This design was run with modified .lib files in place of the original ASAP7 PDK's. Gate delays, capacitances and power were changed (see the excerpt below), so these are not the results of the original ASAP7. The PDK's .lef, .gds and wire RC files are unchanged.

`src/rtl/mem_access_unit_pkg.sv`:
```
// Shared definitions for the load/store unit: access-size codes, FSM state
// encodings and the alignment helper used by the optional misalign trap.
package mem_access_unit_pkg;

   localparam logic [1:0] SIZE_BYTE = 2'b00;
   localparam logic [1:0] SIZE_HALF = 2'b01;
   localparam logic [1:0] SIZE_WORD = 2'b10;   // 2'b11 is also decoded as word

   typedef enum logic [1:0] {
      MAU_IDLE   = 2'b00,
      MAU_ACCESS = 2'b01,
      MAU_RESP   = 2'b10
   } mau_state_e;

   function automatic logic is_misaligned(input logic [1:0] size, input logic [1:0] addr_lo);
      logic mis;
      mis = 1'b0;
      case (size)
         SIZE_BYTE: mis = 1'b0;
         SIZE_HALF: mis = addr_lo[0];
         default:   mis = (addr_lo != 2'b00);
      endcase
      return mis;
   endfunction

endpackage

```
`src/rtl/mem_access_unit_if.sv`:
```
// Word-wide data-memory port with a req/ack handshake.
//   master: the load/store unit (drives request, address, byte enables, data)
//   slave : the memory (returns ack and read data in the same cycle)
interface mem_access_unit_if;
   logic        mem_req;
   logic        mem_we;
   logic [31:0] mem_addr;
   logic [3:0]  mem_be;
   logic [31:0] mem_wdata;
   logic        mem_ack;
   logic [31:0] mem_rdata;

   modport master (
      output mem_req, mem_we, mem_addr, mem_be, mem_wdata,
      input  mem_ack, mem_rdata
   );

   modport slave (
      input  mem_req, mem_we, mem_addr, mem_be, mem_wdata,
      output mem_ack, mem_rdata
   );
endinterface

```
`src/rtl/mem_access_unit_lane_fmt.sv`:
```
// mau_lane_fmt: combinational byte-lane formatting, shared by the store and
// load paths of the load/store unit.
//   size, addr_lo, sign_ext : latched access attributes
//   wdata                   : LSB-justified store data
//   rdata                   : captured memory read word
//   be                      : byte-lane enables
//   wdata_rep               : store data replicated across lanes
//   rdata_fmt               : lane-selected, zero/sign-extended load result
module mau_lane_fmt
   import mem_access_unit_pkg::*;
(
   input  logic [1:0]  size,
   input  logic [1:0]  addr_lo,
   input  logic        sign_ext,
   input  logic [31:0] wdata,
   input  logic [31:0] rdata,
   output logic [3:0]  be,
   output logic [31:0] wdata_rep,
   output logic [31:0] rdata_fmt
);

   logic [7:0]  byte_sel;
   logic [15:0] half_sel;

   always_comb begin
      byte_sel  = 8'(rdata >> {addr_lo, 3'b000});
      half_sel  = addr_lo[1] ? rdata[31:16] : rdata[15:0];
      be        = 4'b1111;
      wdata_rep = wdata;
      rdata_fmt = rdata;
      case (size)
         SIZE_BYTE: begin
            be        = 4'b0001 << addr_lo;
            wdata_rep = {4{wdata[7:0]}};
            rdata_fmt = {{24{sign_ext & byte_sel[7]}}, byte_sel};
         end
         SIZE_HALF: begin
            // addr_lo[0] is ignored: a halfword always lands on a lane pair
            be        = 4'b0011 << {addr_lo[1], 1'b0};
            wdata_rep = {2{wdata[15:0]}};
            rdata_fmt = {{16{sign_ext & half_sel[15]}}, half_sel};
         end
         default: begin
            be        = 4'b1111;
            wdata_rep = wdata;
            rdata_fmt = rdata;
         end
      endcase
   end

endmodule

```
`src/rtl/mem_access_unit.sv`:
```
// mem_access_unit: load/store stage behind the decoder. Accepts one access at
// a time, runs it on the data-memory port with a bounded ack wait, and
// returns the formatted load result with a one-cycle resp_valid pulse.
//
// Ports
//   clk, rst          clock, asynchronous active-low reset
//   mem               data-memory port (master side)
//   req_valid, rd_en, wr_en, size, sign_ext, addr, wdata   request
//   req_ready, stall  idle / access-in-flight indications
//   resp_valid, resp_data, bus_err                          response
//   misalign_err      only with MEM_ACCESS_MISALIGN_TRAP_EN defined
//
// Build option: MEM_ACCESS_MISALIGN_TRAP_EN traps misaligned half/word
// accesses without a memory cycle. Without it, low address bits are simply
// ignored for the lane choice.
//
// state      | meaning
// MAU_IDLE   | ready for a request
// MAU_ACCESS | mem_req held, waiting for mem_ack or timeout
// MAU_RESP   | one-cycle response pulse
module mem_access_unit
   import mem_access_unit_pkg::*;
#(
   parameter int TIMEOUT_CYCLES = 16
) (
   input  logic        clk,
   input  logic        rst,
   mem_access_unit_if.master mem,
   input  logic        req_valid,
   input  logic        rd_en,
   input  logic        wr_en,
   input  logic [1:0]  size,
   input  logic        sign_ext,
   input  logic [31:0] addr,
   input  logic [31:0] wdata,
   output logic        req_ready,
   output logic        stall,
   output logic        resp_valid,
   output logic [31:0] resp_data,
   output logic        bus_err
`ifdef MEM_ACCESS_MISALIGN_TRAP_EN
   ,
   output logic        misalign_err
`endif
);

   localparam int CNT_W = $clog2(TIMEOUT_CYCLES + 1);
   localparam logic [CNT_W-1:0] CNT_LAST = CNT_W'(TIMEOUT_CYCLES - 1);

   mau_state_e state_q, state_d;

   logic [31:0]      addr_q;
   logic [1:0]       size_q;
   logic             sext_q;
   logic             we_q;
   logic [31:0]      wdata_q;
   logic [31:0]      rdata_q;
   logic             err_q;
   logic [CNT_W-1:0] cnt_q;

   logic             accept;
   logic             timeout;
   logic             in_access;
   logic             resp_ok;

   logic [3:0]       be;
   logic [31:0]      wdata_rep;
   logic [31:0]      rdata_fmt;

`ifdef MEM_ACCESS_MISALIGN_TRAP_EN
   logic             mis_d;
   logic             mis_q;
`endif

   always_ff @(posedge clk or negedge rst) begin
      if (!rst) state_q <= MAU_IDLE;
      else      state_q <= state_d;
   end

   always_comb begin
      state_d = state_q;
      accept  = 1'b0;
      timeout = 1'b0;
`ifdef MEM_ACCESS_MISALIGN_TRAP_EN
      mis_d   = 1'b0;
`endif
      case (state_q)
         MAU_IDLE: begin
            if (req_valid && (rd_en || wr_en)) begin
               accept  = 1'b1;
               state_d = MAU_ACCESS;
`ifdef MEM_ACCESS_MISALIGN_TRAP_EN
               if (is_misaligned(size, addr[1:0])) begin
                  mis_d   = 1'b1;
                  state_d = MAU_RESP;
               end
`endif
            end
         end
         MAU_ACCESS: begin
            // an ack in the final wait cycle still completes normally
            if (mem.mem_ack) begin
               state_d = MAU_RESP;
            end else if (cnt_q == CNT_LAST) begin
               timeout = 1'b1;
               state_d = MAU_RESP;
            end
         end
         MAU_RESP: state_d = MAU_IDLE;
         default:  state_d = MAU_IDLE;
      endcase
   end

   always_ff @(posedge clk or negedge rst) begin
      if (!rst) begin
         addr_q  <= '0;
         size_q  <= SIZE_BYTE;
         sext_q  <= 1'b0;
         we_q    <= 1'b0;
         wdata_q <= '0;
         rdata_q <= '0;
         err_q   <= 1'b0;
         cnt_q   <= '0;
`ifdef MEM_ACCESS_MISALIGN_TRAP_EN
         mis_q   <= 1'b0;
`endif
      end else begin
         case (state_q)
            MAU_IDLE: begin
               if (accept) begin
                  addr_q  <= addr;
                  size_q  <= size;
                  sext_q  <= sign_ext;
                  we_q    <= wr_en;      // store wins when both enables are set
                  wdata_q <= wdata;
                  rdata_q <= '0;
                  err_q   <= 1'b0;
                  cnt_q   <= '0;
`ifdef MEM_ACCESS_MISALIGN_TRAP_EN
                  mis_q   <= mis_d;
`endif
               end
            end
            MAU_ACCESS: begin
               cnt_q <= cnt_q + 1'b1;
               if (mem.mem_ack) rdata_q <= mem.mem_rdata;
               else if (timeout) err_q <= 1'b1;
            end
            default: ;
         endcase
      end
   end

   mau_lane_fmt u_lane_fmt (
      .size      (size_q),
      .addr_lo   (addr_q[1:0]),
      .sign_ext  (sext_q),
      .wdata     (wdata_q),
      .rdata     (rdata_q),
      .be        (be),
      .wdata_rep (wdata_rep),
      .rdata_fmt (rdata_fmt)
   );

   assign in_access     = (state_q == MAU_ACCESS);
   assign mem.mem_req   = in_access;
   assign mem.mem_we    = in_access & we_q;
   assign mem.mem_addr  = in_access ? {addr_q[31:2], 2'b00} : 32'h0;
   assign mem.mem_be    = in_access ? be : 4'h0;
   assign mem.mem_wdata = in_access ? wdata_rep : 32'h0;

   assign req_ready  = (state_q == MAU_IDLE);
   assign stall      = (state_q == MAU_ACCESS) || (state_q == MAU_RESP);
   assign resp_valid = (state_q == MAU_RESP);
   assign bus_err    = resp_valid & err_q;

`ifdef MEM_ACCESS_MISALIGN_TRAP_EN
   assign misalign_err = resp_valid & mis_q;
   assign resp_ok      = !we_q && !err_q && !mis_q;
`else
   assign resp_ok      = !we_q && !err_q;
`endif

   assign resp_data = (resp_valid && resp_ok) ? rdata_fmt : 32'h0;

endmodule

```
`src/flat_wrapper.sv`:
```
// flat-port wrapper written by rule: the top's interface ports become plain ports
module mem_access_unit_flat import mem_access_unit_pkg::*;
#(
   parameter int TIMEOUT_CYCLES = 16
)
  (clk, rst, req_valid, rd_en, wr_en, size, sign_ext, addr, wdata, req_ready, stall, resp_valid, resp_data, bus_err, mem_mem_req, mem_mem_we, mem_mem_addr, mem_mem_be, mem_mem_wdata, mem_mem_ack, mem_mem_rdata);
  mem_access_unit_if mem_i ();
  input  logic clk;
  input  logic rst;
  input  logic req_valid;
  input  logic rd_en;
  input  logic wr_en;
  input  logic [1:0] size;
  input  logic sign_ext;
  input  logic [31:0] addr;
  input  logic [31:0] wdata;
  output logic req_ready;
  output logic stall;
  output logic resp_valid;
  output logic [31:0] resp_data;
  output logic bus_err;
  output wire logic [$bits(mem_i.mem_req)-1:0] mem_mem_req;
  output wire logic [$bits(mem_i.mem_we)-1:0] mem_mem_we;
  output wire logic [$bits(mem_i.mem_addr)-1:0] mem_mem_addr;
  output wire logic [$bits(mem_i.mem_be)-1:0] mem_mem_be;
  output wire logic [$bits(mem_i.mem_wdata)-1:0] mem_mem_wdata;
  input wire logic [$bits(mem_i.mem_ack)-1:0] mem_mem_ack;
  input wire logic [$bits(mem_i.mem_rdata)-1:0] mem_mem_rdata;
  assign mem_mem_req = mem_i.mem_req;
  assign mem_mem_we = mem_i.mem_we;
  assign mem_mem_addr = mem_i.mem_addr;
  assign mem_mem_be = mem_i.mem_be;
  assign mem_mem_wdata = mem_i.mem_wdata;
  assign mem_i.mem_ack = mem_mem_ack;
  assign mem_i.mem_rdata = mem_mem_rdata;
  mem_access_unit #(.TIMEOUT_CYCLES(TIMEOUT_CYCLES)) u_core (.clk(clk), .rst(rst), .mem(mem_i), .req_valid(req_valid), .rd_en(rd_en), .wr_en(wr_en), .size(size), .sign_ext(sign_ext), .addr(addr), .wdata(wdata), .req_ready(req_ready), .stall(stall), .resp_valid(resp_valid), .resp_data(resp_data), .bus_err(bus_err));
endmodule
```
`config.mk`:
```
export PLATFORM = asap7
export DESIGN_NAME = mem_access_unit_flat
export DESIGN_NICKNAME = d
export VERILOG_FILES = /design/src/rtl/mem_access_unit_pkg.sv /design/src/rtl/mem_access_unit_if.sv /design/src/rtl/mem_access_unit_lane_fmt.sv /design/src/rtl/mem_access_unit.sv /design/src/flat_wrapper.sv
export SDC_FILE = /design/constraint.sdc
export NUM_CORES = 1
export LEC_CHECK = 0
export BUFFER_PORTS_ARGS = -buffer_cell BUFx2_ASAP7_75t_R
export CORE_MARGIN = 1
export CORE_UTILIZATION = 40
export CORNER = TC
export CTS_BUF_LIST = BUFx4_ASAP7_75t_R
export CTS_CLUSTER_SIZE = 16
export DETAILED_ROUTE_END_ITERATION = 7
export SYNTH_ARGS = -nofsm -noshare
export SYNTH_HDL_FRONTEND = slang
export SYNTH_SLANG_ARGS = --single-unit
export TC_NLDM_LIB_FILES = /design/modified/asap7sc7p5t_AO_RVT_TT_nldm_211120.lib /design/modified/asap7sc7p5t_INVBUF_RVT_TT_nldm_220122.lib /design/modified/asap7sc7p5t_OA_RVT_TT_nldm_211120.lib /design/modified/asap7sc7p5t_SIMPLE_RVT_TT_nldm_211120.lib /design/modified/asap7sc7p5t_SEQ_RVT_TT_nldm_220123.lib
```
`constraint.sdc`:
```
# times in ps, capacitances in fF
create_clock -name clk -period 810 [get_ports clk]
set_input_delay 121.5 -clock clk [delete_from_list [all_inputs] [get_ports clk]]
set_output_delay 121.5 -clock clk [all_outputs]
set_load 1 [all_outputs]
```
`asap7_excerpts/config.mk`:
```
# Excerpt of asap7/config.mk
# A value set with ?= is a default, which the design's own settings replace.
export DONT_USE_CELLS          = *x1p*_ASAP7* *xp*_ASAP7*
export DONT_USE_CELLS          += SDF* ICG*
export PLACE_DENSITY ?= 0.60
export MIN_ROUTING_LAYER       ?= M2
export MIN_CLK_ROUTING_LAYER   ?= M4
export MAX_ROUTING_LAYER       ?= M7
```
`asap7_excerpts/tech.lef`:
```
# Excerpt of asap7/lef/asap7_tech_1x_201209.lef
LAYER M2
  TYPE ROUTING ;
  DIRECTION HORIZONTAL ;
  WIDTH 0.018 ;
  PITCH 0.045 0.036 ;
END M2
LAYER M3
  TYPE ROUTING ;
  DIRECTION VERTICAL ;
  PITCH 0.036 ;
  WIDTH 0.018 ;
END M3
LAYER M4
  TYPE ROUTING ;
  DIRECTION HORIZONTAL ;
  PITCH 0.048 ;
  WIDTH 0.024 ;
END M4
LAYER M5
  TYPE ROUTING ;
  DIRECTION VERTICAL ;
  PITCH 0.048 ;
  WIDTH 0.024 ;
END M5
LAYER M6
  TYPE ROUTING ;
  DIRECTION HORIZONTAL ;
  PITCH 0.064 ;
  WIDTH 0.032 ;
END M6
LAYER M7
  TYPE ROUTING ;
  DIRECTION VERTICAL ;
  PITCH 0.064 ;
  WIDTH 0.032 ;
  TYPE ROUTING ;
  DIRECTION VERTICAL ;
END M7
# Excerpt of asap7/lef/asap7sc7p5t_28_R_1x_220121a.lef
SITE asap7sc7p5t
  CLASS CORE ;
  SIZE 0.054 BY 0.270 ;
END asap7sc7p5t
```
`asap7_excerpts/setRC.tcl`:
```
# Excerpt of asap7/setRC.tcl
# Resistance in kohm and capacitance in fF, per um of wire. Final timing uses extracted values instead.
set_layer_rc -layer M2 -resistance 4.62311E-02 -capacitance 1.84542E-01
set_layer_rc -layer M3 -resistance 3.63251E-02 -capacitance 1.53955E-01
set_layer_rc -layer M4 -resistance 2.03083E-02 -capacitance 1.89434E-01
set_layer_rc -layer M5 -resistance 1.93005E-02 -capacitance 1.71593E-01
set_layer_rc -layer M6 -resistance 1.18619E-02 -capacitance 1.76146E-01
set_layer_rc -layer M7 -resistance 1.25311E-02 -capacitance 1.47030E-01
set_wire_rc -signal -resistance 3.23151E-02 -capacitance 1.73323E-01
set_wire_rc -clock -resistance 5.13971E-02 -capacitance 1.44549E-01
```
`asap7_excerpts/modified/cells.lib`:
```
/* Modified .lib (not the original ASAP7 values) */
/* An excerpt, not the whole library; the values are the modified ones that the flow read. It holds,
   for a selection of cell families, the type with the most total area after synthesis (run 1). It
   also covers part of the worst setup path after synthesis (run 1). Some of that path's arcs have
   their delay table, with only the index points near the path's slews and loads. Of an arc's
   conditions, only those that set its delay on the path are kept. Further tables are examples, with
   their first few index points only. All files have the units and conditions of the first.
   Everything else is left out. */
/* /design/modified/asap7sc7p5t_AO_RVT_TT_nldm_211120.lib (modified) */
library (asap7sc7p5t_AO_RVT_TT_nldm_211120) {
  delay_model : table_lookup;
  capacitive_load_unit (1,ff);
  leakage_power_unit : "1pW";
  time_unit : "1ps";
  voltage_unit : "1V";
  nom_voltage : 0.7;
  lu_table_template (delay_template_7x7_x1) {
    variable_1 : input_net_transition;
    variable_2 : total_output_net_capacitance;
  }
  power_lut_template (power_template_7x7_x1) {
    variable_1 : input_transition_time;
    variable_2 : total_output_net_capacitance;
  }
  cell (AO21x1_ASAP7_75t_R) {
    area : 0.08748;
    leakage_power () {
      value : 211.119;
    }
    pin (Y) {
      direction : output;
      function : "(A1 * A2) + (B)";
      max_capacitance : 46.08;
      internal_power () {
        related_pin : "B";
        when : "(!A1 * !A2)";
        rise_power (power_template_7x7_x1) {
          index_1 ("5, 10, 20");
          index_2 ("0.72, 1.44");
          values ( \
            "0.149587, 0.155586", \
            "0.14343, 0.149091", \
            "0.137397, 0.142168" \
          );
        }
      }
    }
    pin (A1) {
      direction : input;
      capacitance : 0.578266;
    }
    pin (A2) {
      direction : input;
      capacitance : 0.592821;
    }
    pin (B) {
      direction : input;
      capacitance : 0.593566;
    }
  }
  cell (AO32x2_ASAP7_75t_R) {
    area : 0.13122;
    pin (Y) {
      direction : output;
      function : "(A1 * A2 * A3) + (B1 * B2)";
      max_capacitance : 92.16;
      timing () {
        related_pin : "B1";
        timing_sense : positive_unate;
        timing_type : combinational;
        when : "(A1 * A2 * !A3 * B2)";
        cell_fall (delay_template_7x7_x1) {
          index_1 ("5, 10, 20, 40");
          index_2 ("1.44, 2.88, 5.76");
          values ( \
            "46.0513, 51.3157, 59.711", \
            "47.8409, 53.1012, 61.4916", \
            "51.6399, 56.8916, 65.3037", \
            "60.3369, 65.5832, 73.9969" \
          );
        }
      }
    }
    pin (A1) {
      direction : input;
      capacitance : 0.528735;
    }
    pin (A2) {
      direction : input;
      capacitance : 0.433322;
    }
    pin (A3) {
      direction : input;
      capacitance : 0.482555;
    }
    pin (B1) {
      direction : input;
      capacitance : 0.462243;
    }
    pin (B2) {
      direction : input;
      capacitance : 0.417398;
    }
  }
}
/* /design/modified/asap7sc7p5t_INVBUF_RVT_TT_nldm_220122.lib (modified) */
library (asap7sc7p5t_INVBUF_RVT_TT_nldm_211120) {
  lu_table_template (delay_template_7x7_x1) {
    variable_1 : input_net_transition;
    variable_2 : total_output_net_capacitance;
  }
  cell (BUFx2_ASAP7_75t_R) {
    area : 0.0729;
    leakage_power () {
      value : 196.453;
    }
    pin (Y) {
      direction : output;
      function : "A";
      max_capacitance : 92.16;
    }
    pin (A) {
      direction : input;
      capacitance : 0.512908;
    }
  }
  cell (BUFx6f_ASAP7_75t_R) {
    area : 0.1458;
    pin (Y) {
      direction : output;
      function : "A";
      max_capacitance : 184.32;
      timing () {
        related_pin : "A";
        timing_sense : positive_unate;
        timing_type : combinational;
        cell_fall (delay_template_7x7_x1) {
          index_1 ("5, 10, 20, 40, 80, 160");
          index_2 ("2.88, 5.76, 11.52, 23.04");
          values ( \
            "21.2468, 24.2598, 29.2979, 38.2909", \
            "23.699, 26.7145, 31.7628, 40.7696", \
            "28.4889, 31.4617, 36.5106, 45.4959", \
            "36.5468, 39.6671, 44.8913, 53.9504", \
            "47.6752, 51.0718, 56.5141, 65.8078", \
            "62.7373, 66.5393, 72.4898, 82.2044" \
          );
        }
      }
    }
    pin (A) {
      direction : input;
      capacitance : 1.15476;
    }
  }
  cell (INVx1_ASAP7_75t_R) {
    area : 0.04374;
    leakage_power () {
      value : 87.4815;
    }
    pin (Y) {
      direction : output;
      function : "!A";
      max_capacitance : 46.08;
      timing () {
        related_pin : "A";
        timing_sense : negative_unate;
        timing_type : combinational;
        cell_rise (delay_template_7x7_x1) {
          index_1 ("5, 10, 20");
          index_2 ("0.72, 1.44, 2.88");
          values ( \
            "7.66694, 10.9238, 17.2888", \
            "9.65629, 12.8936, 19.2173", \
            "12.8685, 16.9481, 23.4927" \
          );
        }
      }
    }
    pin (A) {
      direction : input;
      capacitance : 0.657124;
    }
  }
}
/* /design/modified/asap7sc7p5t_OA_RVT_TT_nldm_211120.lib (modified) */
library (asap7sc7p5t_OA_RVT_TT_nldm_211120) {
  lu_table_template (delay_template_7x7_x1) {
    variable_1 : input_net_transition;
    variable_2 : total_output_net_capacitance;
  }
  cell (OA21x2_ASAP7_75t_R) {
    area : 0.10206;
    leakage_power () {
      value : 289.85;
    }
    pin (Y) {
      direction : output;
      function : "(A1 * B) + (A2 * B)";
      max_capacitance : 92.16;
      timing () {
        related_pin : "A1";
        timing_sense : positive_unate;
        timing_type : combinational;
        cell_fall (delay_template_7x7_x1) {
          index_1 ("5, 10, 20");
          index_2 ("1.44, 2.88, 5.76");
          values ( \
            "21.4732, 24.611, 29.7734", \
            "22.6051, 25.7342, 30.9043", \
            "24.8764, 28.0018, 33.175" \
          );
        }
      }
    }
    pin (A1) {
      direction : input;
      capacitance : 0.388279;
    }
    pin (A2) {
      direction : input;
      capacitance : 0.409424;
    }
    pin (B) {
      direction : input;
      capacitance : 0.400858;
    }
  }
}
/* /design/modified/asap7sc7p5t_SIMPLE_RVT_TT_nldm_211120.lib (modified) */
library (asap7sc7p5t_SIMPLE_RVT_TT_nldm_211120) {
  lu_table_template (delay_template_7x7_x1) {
    variable_1 : input_net_transition;
    variable_2 : total_output_net_capacitance;
  }
  power_lut_template (power_template_7x7_x1) {
    variable_1 : input_transition_time;
    variable_2 : total_output_net_capacitance;
  }
  cell (AND3x1_ASAP7_75t_R) {
    area : 0.08748;
    leakage_power () {
      value : 133.003;
    }
    pin (Y) {
      direction : output;
      function : "(A * B * C)";
      max_capacitance : 46.08;
      timing () {
        related_pin : "C";
        timing_sense : positive_unate;
        timing_type : combinational;
        cell_fall (delay_template_7x7_x1) {
          index_1 ("5, 10, 20");
          index_2 ("0.72, 1.44");
          values ( \
            "22.8326, 26.884", \
            "25.5897, 29.627", \
            "30.7382, 34.7635" \
          );
        }
      }
    }
    pin (A) {
      direction : input;
      capacitance : 0.62514;
    }
    pin (B) {
      direction : input;
      capacitance : 0.586196;
    }
    pin (C) {
      direction : input;
      capacitance : 0.585427;
    }
  }
  cell (NAND2x1_ASAP7_75t_R) {
    area : 0.08748;
    leakage_power () {
      value : 173.347;
    }
    pin (Y) {
      direction : output;
      function : "(!A) + (!B)";
      max_capacitance : 46.08;
      timing () {
        related_pin : "A";
        timing_sense : negative_unate;
        timing_type : combinational;
        cell_rise (delay_template_7x7_x1) {
          index_1 ("5, 10");
          index_2 ("0.72, 1.44, 2.88");
          values ( \
            "11.9337, 15.3425, 21.9912", \
            "13.9064, 17.4271, 24.0536" \
          );
        }
      }
    }
    pin (A) {
      direction : input;
      capacitance : 1.0595;
    }
    pin (B) {
      direction : input;
      capacitance : 1.05965;
    }
  }
  cell (NOR2x1_ASAP7_75t_R) {
    area : 0.08748;
    leakage_power () {
      value : 126.377;
    }
    pin (Y) {
      direction : output;
      function : "(!A * !B)";
      max_capacitance : 46.08;
      timing () {
        related_pin : "A";
        timing_sense : negative_unate;
        timing_type : combinational;
        cell_rise (delay_template_7x7_x1) {
          index_1 ("5, 10");
          index_2 ("0.72, 1.44, 2.88");
          values ( \
            "11.8701, 15.4584, 22.5274", \
            "13.7931, 17.4097, 24.5155" \
          );
        }
      }
      internal_power () {
        related_pin : "B";
        rise_power (power_template_7x7_x1) {
          index_1 ("5, 10");
          index_2 ("0.72, 1.44");
          values ( \
            "0.390019, 0.397662", \
            "0.377653, 0.389415" \
          );
        }
      }
    }
    pin (A) {
      direction : input;
      capacitance : 1.0314;
    }
    pin (B) {
      direction : input;
      capacitance : 1.0477;
    }
  }
  cell (OR2x2_ASAP7_75t_R) {
    area : 0.08748;
    leakage_power () {
      value : 265.829;
    }
    pin (Y) {
      direction : output;
      function : "(A) + (B)";
      max_capacitance : 92.16;
      timing () {
        related_pin : "A";
        timing_sense : positive_unate;
        timing_type : combinational;
        cell_rise (delay_template_7x7_x1) {
          index_1 ("5, 10");
          index_2 ("1.44, 2.88, 5.76");
          values ( \
            "25.7923, 30.4954, 38.9085", \
            "28.2516, 32.9769, 41.3939" \
          );
        }
      }
    }
    pin (A) {
      direction : input;
      capacitance : 0.46618;
    }
    pin (B) {
      direction : input;
      capacitance : 0.479103;
    }
  }
  cell (TIEHIx1_ASAP7_75t_R) {
    area : 0.04374;
    leakage_power () {
      value : 1.17496;
    }
    pin (H) {
      direction : output;
      function : "1";
    }
  }
}
/* /design/modified/asap7sc7p5t_SEQ_RVT_TT_nldm_220123.lib (modified) */
library (asap7sc7p5t_SEQ_RVT_TT_nldm_220123) {
  lu_table_template (delay_template_7x7) {
    variable_1 : input_net_transition;
    variable_2 : total_output_net_capacitance;
  }
  power_lut_template (passive_power_template_7x1) {
    variable_1 : input_transition_time;
  }
  cell (DFFASRHQNx1_ASAP7_75t_R) {
    area : 0.37908;
    leakage_power () {
      value : 401.091;
    }
    pin (QN) {
      direction : output;
      function : "IQN";
      max_capacitance : 46.08;
      timing () {
        related_pin : "CLK";
        timing_sense : non_unate;
        timing_type : rising_edge;
        cell_fall (delay_template_7x7) {
          index_1 ("5, 10, 20");
          index_2 ("0.72, 1.44");
          values ( \
            "83.1829, 92.4315", \
            "85.9042, 95.1741", \
            "91.2425, 100.515" \
          );
        }
      }
    }
    pin (CLK) {
      direction : input;
      capacitance : 0.41198;
      internal_power () {
        when : "(!D * !RESETN * !SETN * !QN)";
        rise_power (passive_power_template_7x1) {
          index_1 ("5, 10, 20");
          values ( \
            "0.352458, 0.348623, 0.342181" \
          );
        }
      }
    }
    pin (D) {
      direction : input;
      capacitance : 0.499894;
    }
    pin (RESETN) {
      direction : input;
      capacitance : 0.658413;
    }
    pin (SETN) {
      direction : input;
      capacitance : 0.960711;
    }
    ff (IQN,IQNN) {
      clear : "!SETN";
      clocked_on : "CLK";
      next_state : "!D";
      preset : "!RESETN";
    }
  }
}
```
Results with the modified .lib:
# --- Word level (Yosys, flattened, before mapping) ---
# Index checks and enable logic that the tools add are counted.
word_totals:
  reg_bits: 108
  latchBits: 0
  ramBits: 0
  rom_bits: 0
  in_bits: 105
  output_inout_bits: 106
  n_memories: 0
classes:
  add_sub_neg: 1
  multipliers: 0
  div: 0
  order_cmp: 0
  n_eq_ne: 10
  shifts: 3
  mux: 26
  bitwise: 4
  n_reduce_logical: 15
ops:
  columns: ["cell", "count"]
  rows:
  - ["$pmux 32 s2", 3]
  - ["$mux 32", 5]
  - ["$shr 32x5->8", 1]
  - ["$mux 16", 1]
  - ["$pmux 5 s2", 1]
  - ["$mux 1", 8]
  - ["$pmux 4 s2", 1]
  - ["$mux 2", 3]
  - ["$ne 2x1->1 const B", 3]
  - ["$reduce_and 2->1", 3]
  - ["$add 5x1->5 const B", 1]
  - ["$eq 5x4->1 const B", 1]
  - ["$mux 5", 1]
  - ["$and 1x1->1", 4]
  - ["$eq 2x1->1 const B", 2]
  - ["$logic_not 2->1", 2]
  - ["$mux 4", 1]
  - ["$ne 2x2->1 const B", 2]
  - ["$pmux 2 s2", 1]
  - ["$reduce_and 4->1", 1]
  - ["$shl 1x2->4 const A", 1]
  - ["$shl 2x2->4 const A", 1]
  - ["$logic_and 1x1->1", 3]
  - ["$ne 3x3->1 const B", 1]
  - ["other kinds (6)", 8]

# --- Longest topological paths before layout ---
# Gate-level depths: netlist (run 1).
depth:
  ltp_word: 7
  depth_mapped: 8

# --- Cells and area by module ---
# Synthesis (run 1) repeated with hierarchy kept, for this count alone.
hier_totals:
  cells_unflattened: 749
  area_unflattened_um2: 97.569
modules_own_cells:
  columns: ["module", "n_inst", "cells_per_inst", "area_per_inst_um2", "seq_area_each_um2"]
  rows:
  - ["mem_access_unit", 1, 538, 77.901, 40.941]
  - ["mau_lane_fmt", 1, 211, 19.668, 0.000]

# --- Least setup slack after synthesis (run 1) ---
# Ideal clock, no wire load.
synth_path:
  path_kind: "register -> output"
  from: "register u_core.size_q[1]"
  to: "output resp_data[20]"
  t_arrival_ps: 323.1
  slack_ps: 365.4
  path_stages_with_launch: 8
  path_buffers: 3
  cell_sequence: "DFFASRHQNx1 > BUFx6f > AND2x4 > AND3x1 > AO32x2 > BUFx6f > OA21x2 > BUFx6f"
synth_via:
  elab_chain_cells: 3
  word_cells_on_any_way: 4
synth_rtl:
  columns: ["element", "line_no", "text"]
  rows:
  - ["start, declared", "mem_access_unit.sv:53", "logic [1:0] size_q;"]
  - ["start signal, assigned", "mem_access_unit.sv:132", "size_q <= size;"]
  - ["$eq 2x1->1 or $logic_not 2->1 (tied branches)", "mem_access_unit_lane_fmt.sv:31", "case (size)"]
  - ["$pmux 32 s2 *", "mem_access_unit_lane_fmt.sv:31", null]
  - ["$mux 32 *", "mem_access_unit.sv:184", "assign resp_data = (resp_valid && resp_ok) ? rdata_fmt : 32'h0;"]
  - ["end, declared", "flat_wrapper.sv:20", "output logic [31:0] resp_data;"]
# Every way passes the cells marked *; elsewhere a longest branch is shown, timed or not.

# --- Final worst setup path (run 1) ---
layout_path:
  from: "register u_core.state_q[1]"
  to: "output resp_data[15]"
layout_via:
  elab_chain_cells: 3
layout_rtl:
  columns: ["element", "line_no", "text"]
  rows:
  - ["start, declared", "mem_access_unit.sv:50", "mau_state_e state_q, state_d;"]
  - ["start signal, assigned", "mem_access_unit.sv:77", "else state_q <= state_d;"]
  - ["$eq 2x2->1", "mem_access_unit.sv:174", "assign resp_valid = (state_q == MAU_RESP);"]
  - ["$logic_and 1x1->1", "mem_access_unit.sv:184", null]
  - ["$mux 32", "mem_access_unit.sv:184", null]
# No other way between the ends.

# --- The excerpt's cells in the synthesized netlist (run 1) ---
synth_cell_usage:
  columns: ["cell", "count", "area_um2"]
  rows:
  - ["DFFASRHQNx1", 108, 40.941]
  - ["NOR2x1", 98, 8.573]
  - ["AO21x1", 79, 6.911]
  - ["BUFx2", 73, 5.322]
  - ["BUFx6f", 28, 4.082]
  - ["OA21x2", 37, 3.776]
  - ["NAND2x1", 30, 2.624]
  - ["INVx1", 53, 2.318]
  - ["AND3x1", 15, 1.312]
  - ["OR2x2", 9, 0.787]
  - ["AO32x2", 1, 0.131]
  - ["TIEHIx1", 1, 0.044]
  - ["types not in the excerpt (16)", 149, 17.933]
  - ["all cells", 681, 94.755]

# --- Worst setup path after synthesis (run 1), arc by arc ---
# Ideal clock, no wire load.
synth_path_start:
  path_kind: "register -> output"
  launch_clk_at_ps: 0.0
synth_arcs:
  columns: ["cell", "pins", "edge_in_out", "input_slew_ps", "fanout", "load_cap_fF", "cell_delay_ps", "out_arrival_ps"]
  rows:
  - ["DFFASRHQNx1", "CLK -> QN", "rise -> fall", 0.0, 1, 1.15, 86.0, 86.0]
  - ["BUFx6f", "A -> Y", "fall -> fall", 40.0, 9, 6.39, 40.2, 126.3]
  - ["AND2x4", "A -> Y", "fall -> fall", 17.4, 4, 2.72, 35.4, 161.7]
  - ["AND3x1", "C -> Y", "fall -> fall", 14.4, 1, 0.46, 26.4, 188.1]
  - ["AO32x2", "B1 -> Y", "fall -> fall", 13.1, 6, 3.86, 57.1, 245.2]
  - ["BUFx6f", "A -> Y", "fall -> fall", 29.8, 10, 4.11, 33.7, 278.9]
  - ["OA21x2", "A1 -> Y", "fall -> fall", 13.4, 1, 1.15, 22.8, 301.7]
  - ["BUFx6f", "A -> Y", "fall -> fall", 9.4, 1, 1.00, 21.4, 323.1]
synth_path_end:
  t_arrival_ps: 323.1
  required_time_ps: 688.5
  slack_ps: 365.4

Results with the modified .lib:
==> metrics.txt, run 1 <==
Final Hold Fails 0; vias post-DR 7163; GRT Residual Overflow 0; final setup violation count 0; Peak VDD IR 1470 uV; final worst slack 111 ps; TritonCTS clock tree built; Slowest-stage cell, CP DFFASRHQNx1; relative slew slack 13.3%; delay-heaviest family, CP simple AND/OR/NAND/NOR gates; main combinational cell family by area after synthesis compound AO/OA/AOI/OAI gates; Die Y 17.4 um; starting density of the core 40.9%; hold-critical path depth 2; drt pass-1 iters 4; Avg Cell Area, Syn 0.139 um2; Placer Congestion 0.565; HPWL Detailed 1.71 mm; Crit Path Category reg -> out; Worst R2R End u_core.wdata_q[19]$_DFFE_PN0P_; 1st-iter DRT viols 150; period utilisation layout 86.3%; HP Class in -> reg; Layout area overhead 15.5%; pre-CTS setup slack 221 ps; worst path cell trace INVx1, AND2x4, AND3x1, OA31x2, BUFx2; Post-CTS Setup Bufs 0; H-tree levels 3; largest stage delay on the critical path 169 ps; first-pass GRT wire length 3.58 mm; Total GRT Usage 9.29%; Pleak 112 nW; CP Buf/Inv Count 2; Power Density 6770 nW/um2; Min Clock Period, post-route 699 ps; io pins 211; Critical Path Source Type register; RSZ-0062 raised after global routing false; Seq/Total Area, Yosys 43.2%; Setup Skew 6.34 ps; core box area 232 um2; worst-path fanout max 32; Seq cells post-synth 108; Max Cap Viol 0; PostCTS Resize Cnt 0; final wirelength 2.34 mm; Simple-Gate Fraction of Synth Area 16.0%; Hold Buf Count CTS 0; Setup TNS 0 ps; Adder-Cell Fraction of Synth Area 0%; Synth cell types 28; CTS Buffer Depth 2; Arrival @ worst endpoint 578 ps; top-area cell type share of the netlist area 43.2%; largest net degree at the start of global routing 71; Synth area leaders DFFASRHQNx1 (43%), NOR2x1 (9.0%), AO21x1 (7.3%), AO32x1 (6.0%), BUFx2 (5.6%); r2r worst-path depth 5; input/output buffers 208; Slew Limit Fails 0; drt drc 0; xor and xnor area share after synthesis 0%; CTS sink cnt 108; f_max 1430 MHz; die width 17.4 um; Min-Delay Endpoint u_core.wdata_q[3]$_DFFE_PN0P_; number of global-route vias before repair 6561; Slew @ Worst Pin 277 ps; vias per std cell 7.04; R2R setup slack 267 ps; Yosys warnings 1; hold_sp wdata[3]; Final ANT Viol Nets 0; TritonCTS buffer count 9; share of cells above drive strength 1 34.9%; Cell Rows 56; Clock Tree Root BUFx4; CP Data Required Time 689 ps; outcome finished, final reports clean; Worst-path clk slew 42 ps; Worst R2R Start u_core.state_q[1]$_DFFE_PN0P_; ANT cells 0; Final nets 1006; # fillers 1306; Clk Latency, worst-skew pair 91 ps; Post-Synthesis Cells 681; Synth Cell Area 94.8 um2; compound-cell area share of the yosys netlist 27.3%; CP endpoint kind primary output; Wirelength per Cell 2.30 um; cell taking the most area after synthesis DFFASRHQNx1; Die Area 302 um2
[worst max-delay path by stage]
| stage | cells after the start | start | slack, ps | to |
|---|---|---|---|---|
| 2_1_floorplan | 7 | u_core.size_q[1]$_DFFE_PN0P_ | 365 | resp_data[20] |
| 3_3_place_gp | 5 | u_core.state_q[0]$_DFFE_PN0P_ | 227 | mem_mem_wdata[27] |
| 3_5_place_dp | 5 | u_core.state_q[1]$_DFFE_PN0P_ | 221 | resp_data[15] |
| 4_1_cts | 5 | u_core.state_q[0]$_DFFE_PN0P_ | 106 | mem_mem_wdata[30] |
| 5_1_grt | 5 | u_core.state_q[0]$_DFFE_PN0P_ | 72 | mem_mem_wdata[30] |
| 6_report | 5 | u_core.state_q[1]$_DFFE_PN0P_ | 111 | resp_data[15] |
[sequential cells by signal, indices dropped and copies added, names as in the netlist]
| signal | flops |
|---|---|
| u_core.addr_q | 32 |
| u_core.rdata_q | 32 |
| u_core.wdata_q | 32 |
| u_core.cnt_q | 5 |
| u_core.size_q | 2 |
| u_core.state_q | 2 |
| u_core.err_q | 1 |
| u_core.sext_q | 1 |
| u_core.we_q | 1 |
[area by class of cell]
cell class | count | area, um2 | area share (%)
tie cells | 110 | 4.81 | 4.39
flip-flops and latches | 108 | 40.9 | 37.4
repair buffers | 213 | 15.7 | 14.3
clock buffers | 11 | 1.12 | 1.03
well taps | 112 | 3.27 | 2.98
clock inverters | 5 | 0.321 | 0.293
inverters | 53 | 2.35 | 2.14
multi-input cells | 406 | 41.0 | 37.4
[through the flow]
stage | power, mW | cells | hold WS [ps] | util [%] | area, um2
2_1_floorplan | 0.620 | 789 | 85.1 | - | 99.5
3_3_place_gp | 0.667 | 1002 | 88.7 | 46.6 | 108
3_5_place_dp | 0.666 | 1002 | 89.3 | 46.6 | 108
4_1_cts | 0.743 | 1018 | 36.5 | 47.2 | 109
5_1_grt | 0.767 | 1018 | 31.3 | 47.2 | 109
6_report | 0.741 | 1018 | 39.4 | 47.2 | 109
[synthesized netlist by cell type]
library cell and count:
AO32x1 49, TIELOx1 1, AND2x2 9, BUFx4f 2, OA211x2 24, AO211x2 1
BUFx6f 28, NAND2x1 30, AND3x1 15, OR3x1 2, INVx1 53, OR2x2 9
AND2x4 4, TIEHIx1 1, NOR2x1 98, BUFx3 9, AOI21x1 12, BUFx2 73
OA31x2 1, OR4x1 3, AOI211x1 8, AO22x1 1, AO32x2 1, AO21x1 79
DFFASRHQNx1 108, OAI22x1 15, OAI21x1 8, OA21x2 37
[placed cells by master, fill, tap and decap left out, types with 3 or more instances in the layout]
master / instances
DFFASRHQNx1: 108
AOI211x1: 8
BUFx4: 12
AND2x4: 4
OR4x1: 3
BUFx3: 4
AOI21x1: 12
OAI21x1: 8
INVx1: 52
INVx2: 3
INVx3: 3
AO32x1: 49
AO21x1: 79
OAI22x1: 15
NAND2x1: 30
BUFx2: 207
NOR2x1: 98
TIEHIx1: 108
OA211x2: 24
AND3x1: 15
AND2x2: 9
OR2x2: 9
OA21x2: 37
[logic make-up (layout without fill, tap and decap cells)]
kind of cell / count (synthesis) / in the layout
compound gates: 236 / 236
simple gates: 170 / 170
buf+inv: 165 / 282
flops: 108 / 108
other cells: 2 / 110
[metal layers]
metal | GRT usage [%] | up-vias | routed length (um)
M1 | - | 2618 | -
M2 | 21.7 | 3932 | 889
M6 | 0 | 0 | 0
M4 | 4.35 | 108 | 294
M3 | 17.2 | 505 | 1070
M7 | 0 | - | 0
M5 | 2.70 | 0 | 87
[power breakdown]
group,switching [mW],internal (mW),total (mW)
sequential,0.0558,0.268,0.323
combinational,0.141,0.196,0.338
clock,0.0479,0.0321,0.0800
Power figures use the tool's default switching activity.
==> run 2: changes to the inputs <==
--- a/config.mk
+++ b/config.mk
@@ -12,6 +12,8 @@
 export CTS_BUF_LIST = BUFx4_ASAP7_75t_R
 export CTS_CLUSTER_SIZE = 16
 export DETAILED_ROUTE_END_ITERATION = 7
+export GPL_ROUTABILITY_DRIVEN = 0
+export PLACE_DENSITY = 0.67
 export SYNTH_ARGS = -nofsm -noshare
 export SYNTH_HDL_FRONTEND = slang
 export SYNTH_SLANG_ARGS = --single-unit
==> constraint.sdc (replaced) <==
# times in ps, capacitances in fF
create_clock -name clk -period 620 [get_ports clk]
set_input_delay 93 -clock clk [delete_from_list [all_inputs] [get_ports clk]]
set_output_delay 93 -clock clk [all_outputs]
set_load 1 [all_outputs]
Results with the modified .lib:
==> metrics.txt, run 2 (synthesized netlist as in run 1, its figures left out) <==
Slew Limit Fails 0 (unchanged); Min-Delay Endpoint u_core.sext_q$_DFFE_PN0P_ (was u_core.wdata_q[3]$_DFFE_PN0P_); Min Clock Period, post-route 591 ps; hold-critical path depth 3 (was 2); largest net degree at the start of global routing 60 (was 71); H-tree levels 3 (unchanged); final setup violation count 0 (unchanged); Max Cap Viol 0 (unchanged); Die Y 17.4 um (unchanged); RSZ-0062 raised after global routing false (unchanged); drt drc 0 (unchanged); Final ANT Viol Nets 0 (unchanged); HPWL Detailed 1.74 mm (was 1.71 mm); CP endpoint kind primary output (unchanged); vias post-DR 7153 (was 7163); CP Data Required Time 527 ps (was 689 ps); final worst slack 29.0 ps (was 111 ps); M3 WL 1.07 mm (about the same); Layout area overhead 17.6% (was 15.5%); leading cell type in the layout, fill and taps excluded BUFx2 (unchanged); Worst path depth 5 (unchanged); Final nets 1022 (was 1006); TritonCTS clock tree built (unchanged); outcome finished, final reports clean (unchanged); share of cells above drive strength 1 36.2% (was 34.9%); core box area 232 um2 (unchanged); starting density of the core 40.9% (unchanged); pre-CTS setup slack 130 ps (was 221 ps); worst path cell trace BUFx3, AND2x2, AO32x1, OA21x2, BUFx2 (was INVx1, AND2x4, AND3x1, OA31x2, BUFx2); most frequent cells in the layout BUFx2 (213), DFFASRHQNx1 (108), TIEHIx1 (108), NOR2x1 (98), AO21x1 (79) (was BUFx2 (207), DFFASRHQNx1 (108), TIEHIx1 (108), NOR2x1 (98), AO21x1 (79)); Clk Latency, worst-skew pair 94 ps (was 91 ps); io pins 211 (unchanged); Worst R2R End u_core.rdata_q[30]$_DFFE_PN0P_ (was u_core.wdata_q[19]$_DFFE_PN0P_); CTS sink cnt 108 (unchanged); Power Density 8830 nW/um2 (was 6770 nW/um2); M4 WL 308 um (was 294 um); Total GRT Usage 9.25% (was 9.29%); DRT M2 WL 863 um (was 889 um); CP Buf/Inv Count 2 (unchanged); Pleak 116 nW (was 112 nW); Final Hold Fails 0 (unchanged); die width 17.4 um (unchanged); Hold WS 5.39 ps (was 39.4 ps); placed cell count 1010 (was 1002); HP Class in -> reg (unchanged); Post-Route Utilization 48.1% (was 47.2%); Die Area 302 um2 (unchanged); TritonCTS buffer count 9 (unchanged); Crit Path Category reg -> out (unchanged); Setup Skew 7.06 ps (was 6.34 ps); f_max 1690 MHz; period utilisation layout 95.3%; Worst R2R Start u_core.state_q[0]$_DFFE_PN0P_ (was u_core.state_q[1]$_DFFE_PN0P_); number of global-route vias before repair 6532 (was 6561); filler-free cell count of the finished design 1034 (was 1018); delay-heaviest family, CP flip-flops (was simple AND/OR/NAND/NOR gates); relative slew slack 17.4% (was 13.3%); largest registers u_core.addr_q x32, u_core.rdata_q x32, u_core.wdata_q x32 (unchanged); Slowest-stage cell, CP DFFASRHQNx1 (unchanged); Setup TNS 0 ps (unchanged); Worst-path clk slew 44 ps (was 42 ps); Slew @ Worst Pin 264 ps (was 277 ps); Peak VDD IR 2140 uV (was 1470 uV); GRT Residual Overflow 0 (unchanged); largest stage delay on the critical path 142 ps (was 169 ps); Cell Rows 56 (unchanged); Design Area, Final 111 um2 (was 109 um2); input/output buffers 208 (unchanged); total power 0.984 mW (was 0.741 mW); ANT cells 0 (unchanged); R2R setup slack 151 ps (was 267 ps); Arrival @ worst endpoint 498 ps (was 578 ps); Critical Path Source Type register (unchanged); hold_sp sign_ext (was wdata[3]); 1st-iter DRT viols 211 (was 150); worst-path fanout max 16 (was 32); first-pass GRT wire length 3.55 mm (was 3.58 mm); drt pass-1 iters 4 (unchanged); r2r worst-path depth 4 (was 5); vias per std cell 6.92 (was 7.04); Wirelength per Cell 2.26 um (was 2.30 um); final wirelength 2.34 mm (about the same); dpl cell area 109 um2 (was 108 um2); CTS Buffer Depth 2 (unchanged); Clock Tree Root BUFx4 (unchanged)
-- run 2: timing repair --
action	CTS	global route
hold buffers	0	6
gates resized for setup	0	1
endpoints found under the setup margin	0	10
hold endpoints to repair	0	6
setup buffers	0	2
-- run 2: cell type report --
cell class	count	area [um2]
clock buffers	9	0.919
well taps	112	3.27
multi-input cells	406	41.0
clock inverters	7	0.991
fillers	1285	120
flip-flops and latches	108	40.9
repair buffers	229	17.2
tie cells	110	4.81
inverters	53	2.36
-- run 2: how the worst max path moves through the flow --
stage / from / end
floorplan: u_core.size_q[1]$_DFFE_PN0P_ / resp_data[20]
global placement: u_core.addr_q[1]$_DFFE_PN0P_ / resp_data[0]
detailed placement: u_core.state_q[0]$_DFFE_PN0P_ / mem_mem_wdata[26]
CTS: u_core.state_q[0]$_DFFE_PN0P_ / mem_mem_wdata[26]
global route: u_core.size_q[1]$_DFFE_PN0P_ / resp_data[31]
finish: u_core.size_q[1]$_DFFE_PN0P_ / resp_data[30]
-- run 2: layer usage --
layer  track usage (%)  part of all wire [%]
M2                21.5                    37
M3                17.0                    46
M4                4.10                    13
M5                3.11                   4.1
M6                   0                     0
M7                   0                     0
-- run 2: power breakdown --
group | switching (mW) | total [mW] | internal [mW]
clock | 0.0755 | 0.119 | 0.0434
sequential | 0.0688 | 0.418 | 0.349
combinational | 0.189 | 0.448 | 0.259
-- run 2: tightest hold or removal path, cell delays in order --
cell and delay, ps:
BUFx2 21, NAND2x1 14, OAI21x1 7
